==> config.mk <==
export PLATFORM = ihp-sg13g2
export DESIGN_NAME = m_usequencer_flat
export DESIGN_NICKNAME = d
export VERILOG_FILES = /design/src/rtl/m_usequencer_if.sv /design/src/rtl/m_usequencer.sv /design/src/flat_wrapper.sv
export SDC_FILE = /design/constraint.sdc
export NUM_CORES = 1
export LEC_CHECK = 0
export BUFFER_PORTS_ARGS = -buffer_cell sg13g2_buf_2
export CORE_MARGIN = 22
export CORE_UTILIZATION = 52
export CTS_CLUSTER_SIZE = 7
export DETAILED_ROUTE_END_ITERATION = 10
export GPL_ROUTABILITY_DRIVEN = 0
export HOLD_SLACK_MARGIN = 0.1
export PLACE_DENSITY = 0.91
export SLEW_MARGIN = 10
export SYNTH_ARGS = -nofsm -noshare
export SYNTH_HDL_FRONTEND = slang
export SYNTH_SLANG_ARGS = --single-unit
==> constraint.sdc <==
create_clock -name clk -period 1.24 [get_ports clk]
set_input_delay 0.248 -clock clk [delete_from_list [all_inputs] [get_ports clk]]
set_output_delay 0.248 -clock clk [all_outputs]
set_load 0.01 [all_outputs]
==> src/rtl/m_usequencer_if.sv <==
// Bundle of signals between the decoder/shift/condition logic and the microcode sequencer.
// The master drives the request side; the sequencer (slave) returns the address and status.
interface m_usequencer_if #(
  parameter int SHIFT_W = 5
);
  logic [7:0]         rinx;
  logic               dispatch;
  logic [7:0]         dispatch_minx;
  logic               use_brcond;
  logic               brcond;
  logic               stall;
  logic               shift_start;
  logic [SHIFT_W-1:0] shift_amt;
  logic               trap_req;
  logic               irq_req;
  logic               irq_en;
  logic [7:0]         minx;
  logic               progress_ucode;
  logic               shifting;
  logic               trap_ack;
  logic               irq_ack;

  modport master (
    output rinx, dispatch, dispatch_minx, use_brcond, brcond, stall,
           shift_start, shift_amt, trap_req, irq_req, irq_en,
    input  minx, progress_ucode, shifting, trap_ack, irq_ack
  );

  modport slave (
    input  rinx, dispatch, dispatch_minx, use_brcond, brcond, stall,
           shift_start, shift_amt, trap_req, irq_req, irq_en,
    output minx, progress_ucode, shifting, trap_ack, irq_ack
  );
endinterface

==> src/rtl/m_usequencer.sv <==
// Microcode sequencer: selects the next registered microcode address and freezes the
// microcode store during memory stalls and multi-cycle shifts.
module m_usequencer #(
  parameter logic [7:0] RESET_MINX = 8'h00,
  parameter logic [7:0] TRAP_MINX  = 8'hF0,
  parameter logic [7:0] IRQ_MINX   = 8'hF8,
  parameter int         SHIFT_W    = 5
) (
  input  logic            clk,
  input  logic            rst_n,
  m_usequencer_if.slave   bus
);
  typedef enum logic [1:0] {
    ST_RST   = 2'd0,
    ST_RUN   = 2'd1,
    ST_SHIFT = 2'd2
  } state_t;

  state_t             state_q, state_d;
  logic [7:0]         minx_q, minx_d;
  logic [SHIFT_W-1:0] cnt_q, cnt_d;
  logic               shifting_q, shifting_d;
  logic               trap_ack_q, trap_ack_d;
  logic               irq_ack_q, irq_ack_d;
  logic               trap_pend_q, trap_pend_d;

  always_ff @(posedge clk or negedge rst_n) begin
    if (!rst_n) begin
      state_q     <= ST_RST;
      minx_q      <= RESET_MINX;
      cnt_q       <= '0;
      shifting_q  <= 1'b0;
      trap_ack_q  <= 1'b0;
      irq_ack_q   <= 1'b0;
      trap_pend_q <= 1'b0;
    end else begin
      state_q     <= state_d;
      minx_q      <= minx_d;
      cnt_q       <= cnt_d;
      shifting_q  <= shifting_d;
      trap_ack_q  <= trap_ack_d;
      irq_ack_q   <= irq_ack_d;
      trap_pend_q <= trap_pend_d;
    end
  end

  always_comb begin
    state_d     = state_q;
    minx_d      = minx_q;
    cnt_d       = cnt_q;
    shifting_d  = shifting_q;
    trap_ack_d  = 1'b0;
    irq_ack_d   = 1'b0;
    trap_pend_d = trap_pend_q;

    unique case (state_q)
      ST_RST: begin
        state_d = ST_RUN;
      end

      ST_RUN: begin
        // A trap deferred from a shift wins over everything on the first RUN cycle.
        if (bus.trap_req || trap_pend_q) begin
          minx_d      = TRAP_MINX;
          trap_ack_d  = 1'b1;
          trap_pend_d = 1'b0;
        end else if (bus.stall) begin
          minx_d = minx_q;
        end else if (bus.irq_req && bus.irq_en && bus.dispatch) begin
          minx_d    = IRQ_MINX;
          irq_ack_d = 1'b1;
        end else if (bus.shift_start && (bus.shift_amt != '0)) begin
          cnt_d      = bus.shift_amt - SHIFT_W'(1);
          state_d    = ST_SHIFT;
          shifting_d = 1'b1;
        end else if (bus.shift_start) begin
          minx_d = bus.rinx;
        end else if (bus.dispatch) begin
          minx_d = bus.dispatch_minx;
        end else if (bus.use_brcond && bus.brcond) begin
          minx_d = {bus.rinx[7:1], 1'b1};
        end else begin
          minx_d = bus.rinx;
        end
      end

      ST_SHIFT: begin
        if (bus.trap_req) begin
          trap_pend_d = 1'b1;
        end
        if (cnt_q == '0) begin
          state_d    = ST_RUN;
          shifting_d = 1'b0;
          minx_d     = bus.rinx;
        end else begin
          cnt_d = cnt_q - SHIFT_W'(1);
        end
      end

      default: begin
        state_d = ST_RST;
      end
    endcase
  end

  assign bus.minx           = minx_q;
  assign bus.shifting       = shifting_q;
  assign bus.trap_ack       = trap_ack_q;
  assign bus.irq_ack        = irq_ack_q;
  assign bus.progress_ucode = (state_q == ST_RUN) && !bus.stall;
endmodule

==> src/flat_wrapper.sv <==
// flat-port wrapper written by rule: the top's interface ports become plain ports
module m_usequencer_flat 
#(
  parameter logic [7:0] RESET_MINX = 8'h00,
  parameter logic [7:0] TRAP_MINX  = 8'hF0,
  parameter logic [7:0] IRQ_MINX   = 8'hF8,
  parameter int         SHIFT_W    = 5
)
  (clk, rst_n, bus_rinx, bus_dispatch, bus_dispatch_minx, bus_use_brcond, bus_brcond, bus_stall, bus_shift_start, bus_shift_amt, bus_trap_req, bus_irq_req, bus_irq_en, bus_minx, bus_progress_ucode, bus_shifting, bus_trap_ack, bus_irq_ack);
  m_usequencer_if #(.SHIFT_W(SHIFT_W)) bus_i ();
  input  logic clk;
  input  logic rst_n;
  input wire logic [$bits(bus_i.rinx)-1:0] bus_rinx;
  input wire logic [$bits(bus_i.dispatch)-1:0] bus_dispatch;
  input wire logic [$bits(bus_i.dispatch_minx)-1:0] bus_dispatch_minx;
  input wire logic [$bits(bus_i.use_brcond)-1:0] bus_use_brcond;
  input wire logic [$bits(bus_i.brcond)-1:0] bus_brcond;
  input wire logic [$bits(bus_i.stall)-1:0] bus_stall;
  input wire logic [$bits(bus_i.shift_start)-1:0] bus_shift_start;
  input wire logic [$bits(bus_i.shift_amt)-1:0] bus_shift_amt;
  input wire logic [$bits(bus_i.trap_req)-1:0] bus_trap_req;
  input wire logic [$bits(bus_i.irq_req)-1:0] bus_irq_req;
  input wire logic [$bits(bus_i.irq_en)-1:0] bus_irq_en;
  output wire logic [$bits(bus_i.minx)-1:0] bus_minx;
  output wire logic [$bits(bus_i.progress_ucode)-1:0] bus_progress_ucode;
  output wire logic [$bits(bus_i.shifting)-1:0] bus_shifting;
  output wire logic [$bits(bus_i.trap_ack)-1:0] bus_trap_ack;
  output wire logic [$bits(bus_i.irq_ack)-1:0] bus_irq_ack;
  assign bus_i.rinx = bus_rinx;
  assign bus_i.dispatch = bus_dispatch;
  assign bus_i.dispatch_minx = bus_dispatch_minx;
  assign bus_i.use_brcond = bus_use_brcond;
  assign bus_i.brcond = bus_brcond;
  assign bus_i.stall = bus_stall;
  assign bus_i.shift_start = bus_shift_start;
  assign bus_i.shift_amt = bus_shift_amt;
  assign bus_i.trap_req = bus_trap_req;
  assign bus_i.irq_req = bus_irq_req;
  assign bus_i.irq_en = bus_irq_en;
  assign bus_minx = bus_i.minx;
  assign bus_progress_ucode = bus_i.progress_ucode;
  assign bus_shifting = bus_i.shifting;
  assign bus_trap_ack = bus_i.trap_ack;
  assign bus_irq_ack = bus_i.irq_ack;
  m_usequencer #(.RESET_MINX(RESET_MINX), .TRAP_MINX(TRAP_MINX), .IRQ_MINX(IRQ_MINX), .SHIFT_W(SHIFT_W)) u_core (.clk(clk), .rst_n(rst_n), .bus(bus_i));
endmodule
==> impl_results.md, run 1 <==
* Outcome: complete, no violations
* # DRC at 0
* Share of cells above drive strength 1 at 27.6%
* Tap cells at 0
* Pins over their fanout limit at 0
* Synth Register Bits at 19
* Final setup margin at 77.9 ps
* Worst skew pair latency at 190 ps
* Multi-input gate area at 1210 sq um
* Pint at 0.00135 W
* Root buffer selected by CTS: buf_2
* DR vias at 1237
* Post-CTS Setup Bufs at 0
* Setup tns final at 0 ps
* Worst hold path class: in2reg
* Count of cell types in the netlist at 28
* Full die area at 12000 sq um
* Register area at 933 sq um
* Worst-Margin Slew at 316 ps
* Worst path cell trace: or2_1 -> nor3_2 -> nand2_1 -> mux2_1 -> mux2_1
* DR vias/cell at 6.09
* Boundary pin count at 43
* Gr ovfl total at 0
* First-pass iteration count of the detailed router at 4
* Syn avg cell area at 15.2 sq um
* Final Total Pwr at 0.00179 W
* Inserted Diodes at 0
* Ys Warns at 1
* WL Metal3 at 2250 microns
* Cell family with most CP delay: multiplexers
* Tcrit/Tclk final at 93.7%
* Post-route ant nets at 0
* Post_cts resized at 0
* Nets at 235
* Arr. time, crit path at 1230 ps
* Final setup violation count at 0
* Placed Area at 2650 sq um
* Startpoint types: flop
* Area contributors post-synth: dfrbpq_1, mux2_1, nand2_1
* Post-synthesis net count at 179
* Core Box Area at 4190 sq um
* Max capacitance violation total at 0
* Clk buf depth at 2
* First-pass GRT wire length at 8320 microns
* Net switching power at 0.000433 W
* Synth top area share at 41.4%
* Reg clk slew, reported paths at 60 ps
* Critical path class: reg2reg
* Most used cell, CP: mux2_1
* Max_slew headroom at 87.4%
* Die width at 110 microns
* I/O Buffers at 42
* Filler cells at 218
* Pin count of the biggest net entering global routing at 9
* CP max stage delay at 250 ps
* Sw Ratio at 24.2%
* Vias in the first global route at 1251
* Clock Power Share at 11.8%
* # rows at 17
* Period minus WS final at 1160 ps
* 1st-iter DRT viols at 64
* Total Wirelength at 5150 microns
* TritonCTS clock tree: done
* Die H at 110 microns
* WL/cell at 25.4 microns
* CTS H-tree lvls at 2
* Synth Flop Type: dfrbpq_1
* Commonest cells post-synth: dfrbpq_1, nand2_1, o21ai_1
* Gate power share at 24.8%
* Sequential power share at 63.4%
* Clock sinks at 19
* CP max FO at 8
* Static Leak at 109 nW
* Fmax at 861 MHz
* Starting density of the core at 53.6%
* CP Capture Type: flop
* CP max-delay cell: mux2_1
* # hold bufs at CTS at 0
* Final HPWL from detailed placement at 4390 microns
* Pwr dens at 660 nW/um^2
* Post-route cell area at 2710 sq um
* Layout area overhead at 20.4%
* Hold WS at 203 ps
* Critical Path RT at 1310 ps
* Gate Count Post-Synth at 148
* Sequential share of the synthesized area at 41.4%
* Initial antenna violation count at 0
* Buffers and inverters on the worst path at 0
* Routed wl Metal4 at 189 microns
* Global-route usage over all layers at 6.25%
* Metal2 wire length at 2710 microns
* Max Clock Skew at 8.15 ps
* Unrepaired setup endpoints after global routing: false
* Synth Cell Area at 2250 sq um
* Hold Fails Final Rpt at 0
* Max-slew violations at 0
* DP Worst Slack at -35.0 ps
* Worst IR Drop VDD at 5.02 mV
* Synth area leader: dfrbpq_1
* CTS Buf Count at 5
==> flip-flops by register name, indices dropped and copies added, names as in the netlist <==
signal and cells:
u_core.cnt_q 5, u_core.bus.irq_ack 1, u_core.bus.trap_ack 1, u_core.bus.minx 8, u_core.state_q 2, u_core.trap_pend_q 1
u_core.bus.shifting 1
==> per-layer routing <==
layer	up-vias	GRT usage, %	part of all wire (%)
Metal1	648	-	-
Metal5	-	0	0
Metal4	0	0	3.7
Metal2	550	16.7	53
Metal3	39	9.27	44
==> cell usage in the layout (no fill, tap or decap), drive strengths merged <==
cell type | netlist | routed
and3 | 1 | 1
nand4 | 1 | 1
a21o | 4 | 4
nand2b | 4 | 4
a22oi | 3 | 3
xor2 | 1 | 1
nand3b | 3 | 3
nor2b | 2 | 2
nor2 | 13 | 13
nand3 | 8 | 8
nor3 | 9 | 9
or2 | 5 | 5
o21ai | 13 | 13
or3 | 1 | 1
a221oi | 3 | 3
a21oi | 9 | 9
dfrbpq | 19 | 19
buf | 6 | 60
mux2 | 12 | 12
nor4 | 3 | 3
inv | 7 | 8
and2 | 2 | 2
nand2 | 19 | 19
==> logic make-up (layout without fill, tap and decap cells) <==
logic type / Yosys count / after routing / share of synthesized area, %
buffers and inverters: 13 / 68 / 5.09
AND/OR/NAND/NOR: 71 / 71 / 28.7
multiplexers: 12 / 12 / 9.69
XOR/XNOR: 1 / 1 / 0.646
flip-flops: 19 / 19 / 41.4
AO/OA/AOI/OAI: 32 / 32 / 14.5
==> power by group through the flow <==
stage | Sequential [W] | Combinational, W | Clock (W)
floorplan | 0.00114 | 0.000261 | 0
global placement | 0.00114 | 0.000421 | 0
detailed placement | 0.00114 | 0.000442 | 0
CTS | 0.00113 | 0.000444 | 0.000218
global route | 0.00115 | 0.000488 | 0.000242
finish | 0.00113 | 0.000443 | 0.000211
==> final cells by class <==
class	count	share of cell area [%]
repair buffers	55	17.7
flip-flops and latches	19	34.5
inverters	7	1.41
clock inverters	1	0.201
multi-input cells	116	44.6
clock buffers	5	1.68
==> per-stage QoR <==
stage	instances	utilization, %
after floorplan	148	-
after global routing	203	64.5
after global placement	197	63.2
after CTS	203	64.4
final	203	64.5
after detailed placement	197	63.2
==> path summary, 6_finish.rpt <==
check | startpoint | slack [ps] | cells after the start | end
max in group asynchronous | rst_n | 670 | 2 | u_core.bus.shifting$_DFFE_PN0P_
min in group asynchronous | rst_n | 250 | 1 | u_core.cnt_q[1]$_DFFE_PN0P_
worst min-delay path | bus_trap_req | 200 | 2 | u_core.bus.irq_ack$_DFF_PN0_
worst max register to register | u_core.cnt_q[0]$_DFFE_PN0P_ | 80 | 5 | u_core.bus.minx[7]$_DFFE_PN0P_
worst max-delay path | u_core.cnt_q[0]$_DFFE_PN0P_ | 80 | 5 | u_core.bus.minx[7]$_DFFE_PN0P_
worst min register to register | u_core.trap_pend_q$_DFFE_PN0P_ | 310 | 1 | u_core.bus.irq_ack$_DFF_PN0_
(Power assumes the default switching activity.)
==> run 2: changes to the inputs <==
- CORE_UTILIZATION: 52 -> 55
- PLACE_DENSITY: 0.91 -> 0.95
- clock period: 1.24 -> 1.4 ns (I/O delays scaled with it)
==> impl_results.md, run 2 (same netlist as run 1, synthesis figures left out) <==
* Outcome: complete, no violations
* Clock sinks at 19 (unchanged)
* CTS Buf Count at 5 (unchanged)
* Layout area overhead at 18.4%
* # DRC at 0 (unchanged)
* Max_slew headroom at 88.7% (+1.3 points)
* Pins over their fanout limit at 0 (unchanged)
* WL/cell at 26.3 microns (+3.7%)
* Max-slew violations at 0 (unchanged)
* Post-CTS Setup Bufs at 0 (unchanged)
* CP max FO at 8 (unchanged)
* Tcrit/Tclk final at 92.9% (-0.80 points)
* Initial antenna violation count at 0 (unchanged)
* CTS H-tree lvls at 2 (unchanged)
* Arr. time, crit path at 1390 ps (+160 ps)
* Period minus WS final at 1300 ps (+139 ps)
* # hold bufs at CTS at 0 (unchanged)
* Critical Path RT at 1490 ps (+180 ps)
* Share of cells above drive strength 1 at 26.3% (-1.3 points)
* Clk buf depth at 2 (unchanged)
* Critical path class: reg2reg
* Multi-input gate area at 1200 sq um (-0.30%)
* Static Leak at 91.7 nW (-16%)
* Post_cts resized at 0 (unchanged)
* Total Wirelength at 5210 microns (+1.1%)
* Starting density of the core at 58.2% (+4.6 points)
* Die width at 108 microns (-1.7%)
* Max Clock Skew at 7.39 ps (-0.765 ps)
* Startpoint types: flop
* Tap cells at 0 (unchanged)
* DP Cell Count at 192 (-2.5%)
* Vias in the first global route at 1245 (-0.48%)
* Gr ovfl total at 0 (unchanged)
* Inserted Diodes at 0 (unchanged)
* First-pass GRT wire length at 7980 microns (-4.1%)
* Boundary pin count at 43 (unchanged)
* Commonest non-fill, non-tap cell in the layout: buf_2
* Worst skew pair latency at 190 ps (about the same)
* DR vias at 1302 (+5.3%)
* Worst-Margin Slew at 284 ps (-31.8 ps)
* Register area at 931 sq um (-0.19%)
* Final HPWL from detailed placement at 4410 microns (+0.67%)
* Non-Filler Instances at 198 (-2.5%)
* DR vias/cell at 6.58 (+7.9%)
* # rows at 16 (-1)
* CP Capture Type: flop
* Fmax at 769 MHz (-11%)
* Die H at 108 microns (-1.7%)
* Max FFs per register at 8 (unchanged)
* Post-route ant nets at 0 (unchanged)
* Final setup violation count at 0 (unchanged)
* Reg clk slew, reported paths at 60 ps (about the same)
* Reg-to-reg slack, setup at 100 ps (+20 ps)
* Nets at 230 (-2.1%)
* I/O Buffers at 42 (unchanged)
* Full die area at 11600 sq um (-3.3%)
* TritonCTS clock tree: done
* Pin count of the biggest net entering global routing at 9 (unchanged)
* First-pass iteration count of the detailed router at 4 (unchanged)
* 1st-iter DRT viols at 147 (+130%)
* Setup tns final at 0 ps (unchanged)
* Worst IR Drop VDD at 3.35 mV (-33%)
* Pwr dens at 594 nW/um^2 (-10%)
* Core Box Area at 3860 sq um (-8.0%)
* Filler cells at 180 (-17%)
* Hold Fails Final Rpt at 0 (unchanged)
* Root buffer selected by CTS: buf_2
* Max capacitance violation total at 0 (unchanged)
* Unrepaired setup endpoints after global routing: false
* Global-route usage over all layers at 6.55% (+0.31 points)
* Worst hold path class: in2reg
* Most frequent cells in the layout: buf_2, nand2_1, dfrbpq_1
-- run 2: where the power goes --
group	internal, W	switching (W)	total, W
combinational	0.000194	0.000197	0.000391
sequential	0.000926	0.0000765	0.00100
clock	0.0000731	0.000115	0.000188
total	0.00119	0.000388	0.00158
-- run 2: final timing paths --
check                                                     from                              to  cells after the start
max in group asynchronous                                rst_n  u_core.trap_pend_q$_DFFE_PN0P_                      2
min in group asynchronous                                rst_n     u_core.cnt_q[3]$_DFFE_PN0P_                      1
worst max register to register   u_core.state_q[1]$_DFFE_PN0P_     u_core.cnt_q[3]$_DFFE_PN0P_                      5
worst max-delay path             u_core.state_q[1]$_DFFE_PN0P_     u_core.cnt_q[3]$_DFFE_PN0P_                      5
worst min-delay path                              bus_trap_req    u_core.bus.irq_ack$_DFF_PN0_                      2
worst min register to register  u_core.trap_pend_q$_DFFE_PN0P_    u_core.bus.irq_ack$_DFF_PN0_                      1
-- run 2: routing by layer --
metal   wire length, microns  GRT usage, %  share of wire, %
Metal2                  2650          17.6                51
Metal3                  2190          9.16                42
Metal4                   378         0.607               7.3
Metal5                     3             0             0.058
-- run 2: per-stage QoR --
step	hold slack [ps]	setup slack (ps)	area (sq um)	utilization [%]	total power, W
finish	238	99.2	2660	68.9	0.00158
global placement	277	98.0	2610	67.6	0.00137
detailed placement	294	34.7	2610	67.6	0.00140
CTS	222	105	2660	68.9	0.00159
global route	216	5.32	2660	68.9	0.00166
floorplan	265	280	2250	-	0.00124
-- run 2: worst max-delay path, stage by stage (launching register included) --
cell and delay, ps:
dfrbpq_1 250, nor2b_1 240, buf_1 230, nand2b_1 180, a221oi_1 190, a21o_1 100
-- run 2: cell type report --
| type | count | share of cell area (%) |
|---|---|---|
| Timing Repair Buffer | 50 | 16.5 |
| Clock inverter | 1 | 0.204 |
| Sequential cell | 19 | 35.0 |
| Inverter | 7 | 1.43 |
| Clock buffer | 5 | 1.70 |
| Multi-Input combinational cell | 116 | 45.2 |
==> run 3: changes to the inputs <==
- CORE_UTILIZATION: 55 -> 52
- PLACE_DENSITY: 0.95 -> 0.91
- clock period: 1.4 -> 1.2 ns (I/O delays scaled with it)
==> impl_results.md, run 3 (same netlist as run 1, synthesis figures left out) <==
* DR vias at 1287 (-1.2%)
* Clk buf depth at 2 (unchanged)
* Commonest non-fill, non-tap cell in the layout: buf_2
* Pwr dens at 677 nW/um^2 (+14%)
* First-pass iteration count of the detailed router at 4 (unchanged)
* Pint at 0.00140 W (+17%)
* Reg2reg end: u_core.cnt_q[0]$_DFFE_PN0P_
* Tcrit/Tclk final at 95.4% (+2.5 points)
* Worst path cell trace: nand2b_1 -> or2_1 -> or3_2 -> a221oi_1 -> a21o_1
* Die H at 110 microns (+1.7%)
* Sw Ratio at 24.3% (-0.22 points)
* Root buffer selected by CTS: buf_2
* Vias in the first global route at 1283 (+3.1%)
* Die width at 110 microns (+1.7%)
* First-pass GRT wire length at 8220 microns (+3.0%)
* Worst hold path class: in2reg
* WL Metal3 at 2310 microns (+5.8%)
* Non-Filler Instances at 206 (+4.0%)
* Startpoint types: flop
* CP max-delay cell: or3_2
* Boundary pin count at 43 (unchanged)
* Reg2reg start: u_core.state_q[0]$_DFFE_PN0P_
* Final setup violation count at 0 (unchanged)
* Gate power share at 25.0% (+0.3 points)
* Clock Power Share at 11.9% (about the same)
* Static Leak at 104 nW (+13%)
* Hold WS at 197 ps (-40.7 ps)
* Clock sinks at 19 (unchanged)
* Period minus WS final at 1140 ps (-156 ps)
* Reg-to-reg slack, setup at 60 ps (-40 ps)
* Critical path class: reg2reg
* Max capacitance violation total at 0 (unchanged)
* Post-route ant nets at 0 (unchanged)
* Starting density of the core at 53.6% (-4.6 points)
* Crit. Startpoint: u_core.state_q[0]$_DFFE_PN0P_
* Net switching power at 0.000450 W (+16%)
* Total Wirelength at 5270 microns (+1.0%)
* R2r worst-path depth at 5 (unchanged)
* Most frequent cells in the layout: buf_2, nand2_1, dfrbpq_1
* Outcome: complete, no violations
* Uppermost layer routed: Metal4
* Post-CTS Setup Bufs at 0 (unchanged)
* Arr. time, crit path at 1220 ps (-170 ps)
* Routed wl Metal4 at 206 microns (-46%)
* WL/cell at 25.6 microns (-2.9%)
* Fmax at 874 MHz (+14%)
* Initial antenna violation count at 0 (unchanged)
* Sequential power share at 63.0% (-0.4 points)
* TritonCTS clock tree: done
* Final Total Pwr at 0.00185 W (+17%)
* Cell family with most CP delay: simple AND/OR/NAND/NOR gates
* Share of cells above drive strength 1 at 28.2% (+1.9 points)
* Pin count of the biggest net entering global routing at 9 (unchanged)
* Tap cells at 0 (unchanged)
* Buffers and inverters on the worst path at 0 (-1)
* Worst-Margin Slew at 269 ps (-15.7 ps)
* Critical Path RT at 1280 ps (-210 ps)
* Full die area at 12000 sq um (+3.4%)
* Nets at 238 (+3.5%)
* Placed Area at 2670 sq um (+2.2%)
* Gr ovfl total at 0 (unchanged)
* # DRC at 0 (unchanged)
* CP Capture Type: flop
* Max_slew headroom at 89.3% (+0.63 points)
* CP max stage delay at 250 ps (about the same)
* Global-route usage over all layers at 6.13% (-0.43 points)
* Layout area overhead at 21.6%
* DP Cell Count at 200 (+4.2%)
* Worst IR Drop VDD at 6.71 mV (+100%)
* Levels on crit path at 5 (unchanged)
* Reg clk slew, reported paths at 60 ps (about the same)
* Final HPWL from detailed placement at 4350 microns (-1.5%)
* Max Clock Skew at 6.98 ps (-0.408 ps)
* Core Box Area at 4190 sq um (+8.6%)
* # rows at 17 (+1)
* Pins over their fanout limit at 0 (unchanged)
* DR vias/cell at 6.25 (-5.0%)
* CTS Buf Count at 5 (unchanged)
* Worst skew pair latency at 190 ps (about the same)
* Hold Fails Final Rpt at 0 (unchanged)
* CP max FO at 6 (-2)
* Max-slew violations at 0 (unchanged)
* CP endpoint: u_core.cnt_q[0]$_DFFE_PN0P_
* Setup tns final at 0 ps (unchanged)
* CTS H-tree lvls at 2 (unchanged)
* I/O Buffers at 42 (unchanged)
* Inserted Diodes at 0 (unchanged)
* Post-route cell area at 2730 sq um (+2.7%)
* 1st-iter DRT viols at 83 (-44%)
* Max FFs per register at 8 (unchanged)
* Metal2 wire length at 2750 microns (+3.9%)
[run 3: changes by cell type in the layout (fill, tap and decap cells not counted)]
cell,before,now
buf_1,8,15
mux2_1,12,10
mux2_2,0,2
buf_2,47,48
nor2_1,12,11
nor2_2,1,2
nor2b_1,2,1
nor2b_2,0,1
or3_1,1,0
or3_2,0,1
[run 3: worst min-delay path by stage]
| stage | start | to | slack, ps | cells after the start |
|---|---|---|---|---|
| finish | bus_trap_req | u_core.bus.irq_ack$_DFF_PN0_ | 200 | 2 |
| global route | bus_trap_req | u_core.bus.irq_ack$_DFF_PN0_ | 180 | 2 |
| CTS | bus_trap_req | u_core.bus.irq_ack$_DFF_PN0_ | 190 | 2 |
| detailed placement | u_core.trap_pend_q$_DFFE_PN0P_ | u_core.bus.irq_ack$_DFF_PN0_ | 290 | 1 |
| global placement | u_core.trap_pend_q$_DFFE_PN0P_ | u_core.bus.irq_ack$_DFF_PN0_ | 280 | 1 |
| floorplan | u_core.trap_pend_q$_DFFE_PN0P_ | u_core.bus.irq_ack$_DFF_PN0_ | 270 | 1 |
[run 3: final cells by class]
type | instances | area (sq um)
clock inverters | 1 | 5.44
fillers | 230 | 1460
repair buffers | 58 | 499
multi-input cells | 116 | 1220
flip-flops and latches | 19 | 931
inverters | 7 | 38.1
clock buffers | 5 | 45.4
[run 3: what timing repair did]
item                                    4_1_cts  5_1_grt
endpoints found under the setup margin        0       11
hold buffers                                  0        0
resized for setup                             0        6
[run 3: power by group through the flow]
stage	logic, W	clock network [W]	registers, W
after global routing	0.000508	0.000251	0.00118
after floorplan	0.000270	0	0.00118
after detailed placement	0.000460	0	0.00118
final	0.000463	0.000221	0.00117
after CTS	0.000460	0.000227	0.00117
after global placement	0.000443	0	0.00117
[run 3: worst register-to-register path: cells and delay by family, from the launching register on]
family,cells,stage delay [ps]
AO/OA/AOI/OAI,2,250
flip-flops,1,240
AND/OR/NAND/NOR,3,540
[run 3: per-stage QoR]
| step | util, % | setup slack (ps) |
|---|---|---|
| floorplan | - | 120 |
| global placement | 63.6 | 20.9 |
| detailed placement | 63.6 | -39.9 |
| CTS | 64.8 | 1.89 |
| global route | 65.2 | -7.50 |
| finish | 65.2 | 55.5 |
[run 3: routing by layer]
metal | vias to the layer above | GRT usage [%]
Metal1 | 653 | -
Metal2 | 593 | 15.8
Metal3 | 41 | 9.54
Metal4 | 0 | 0
Metal5 | - | 0
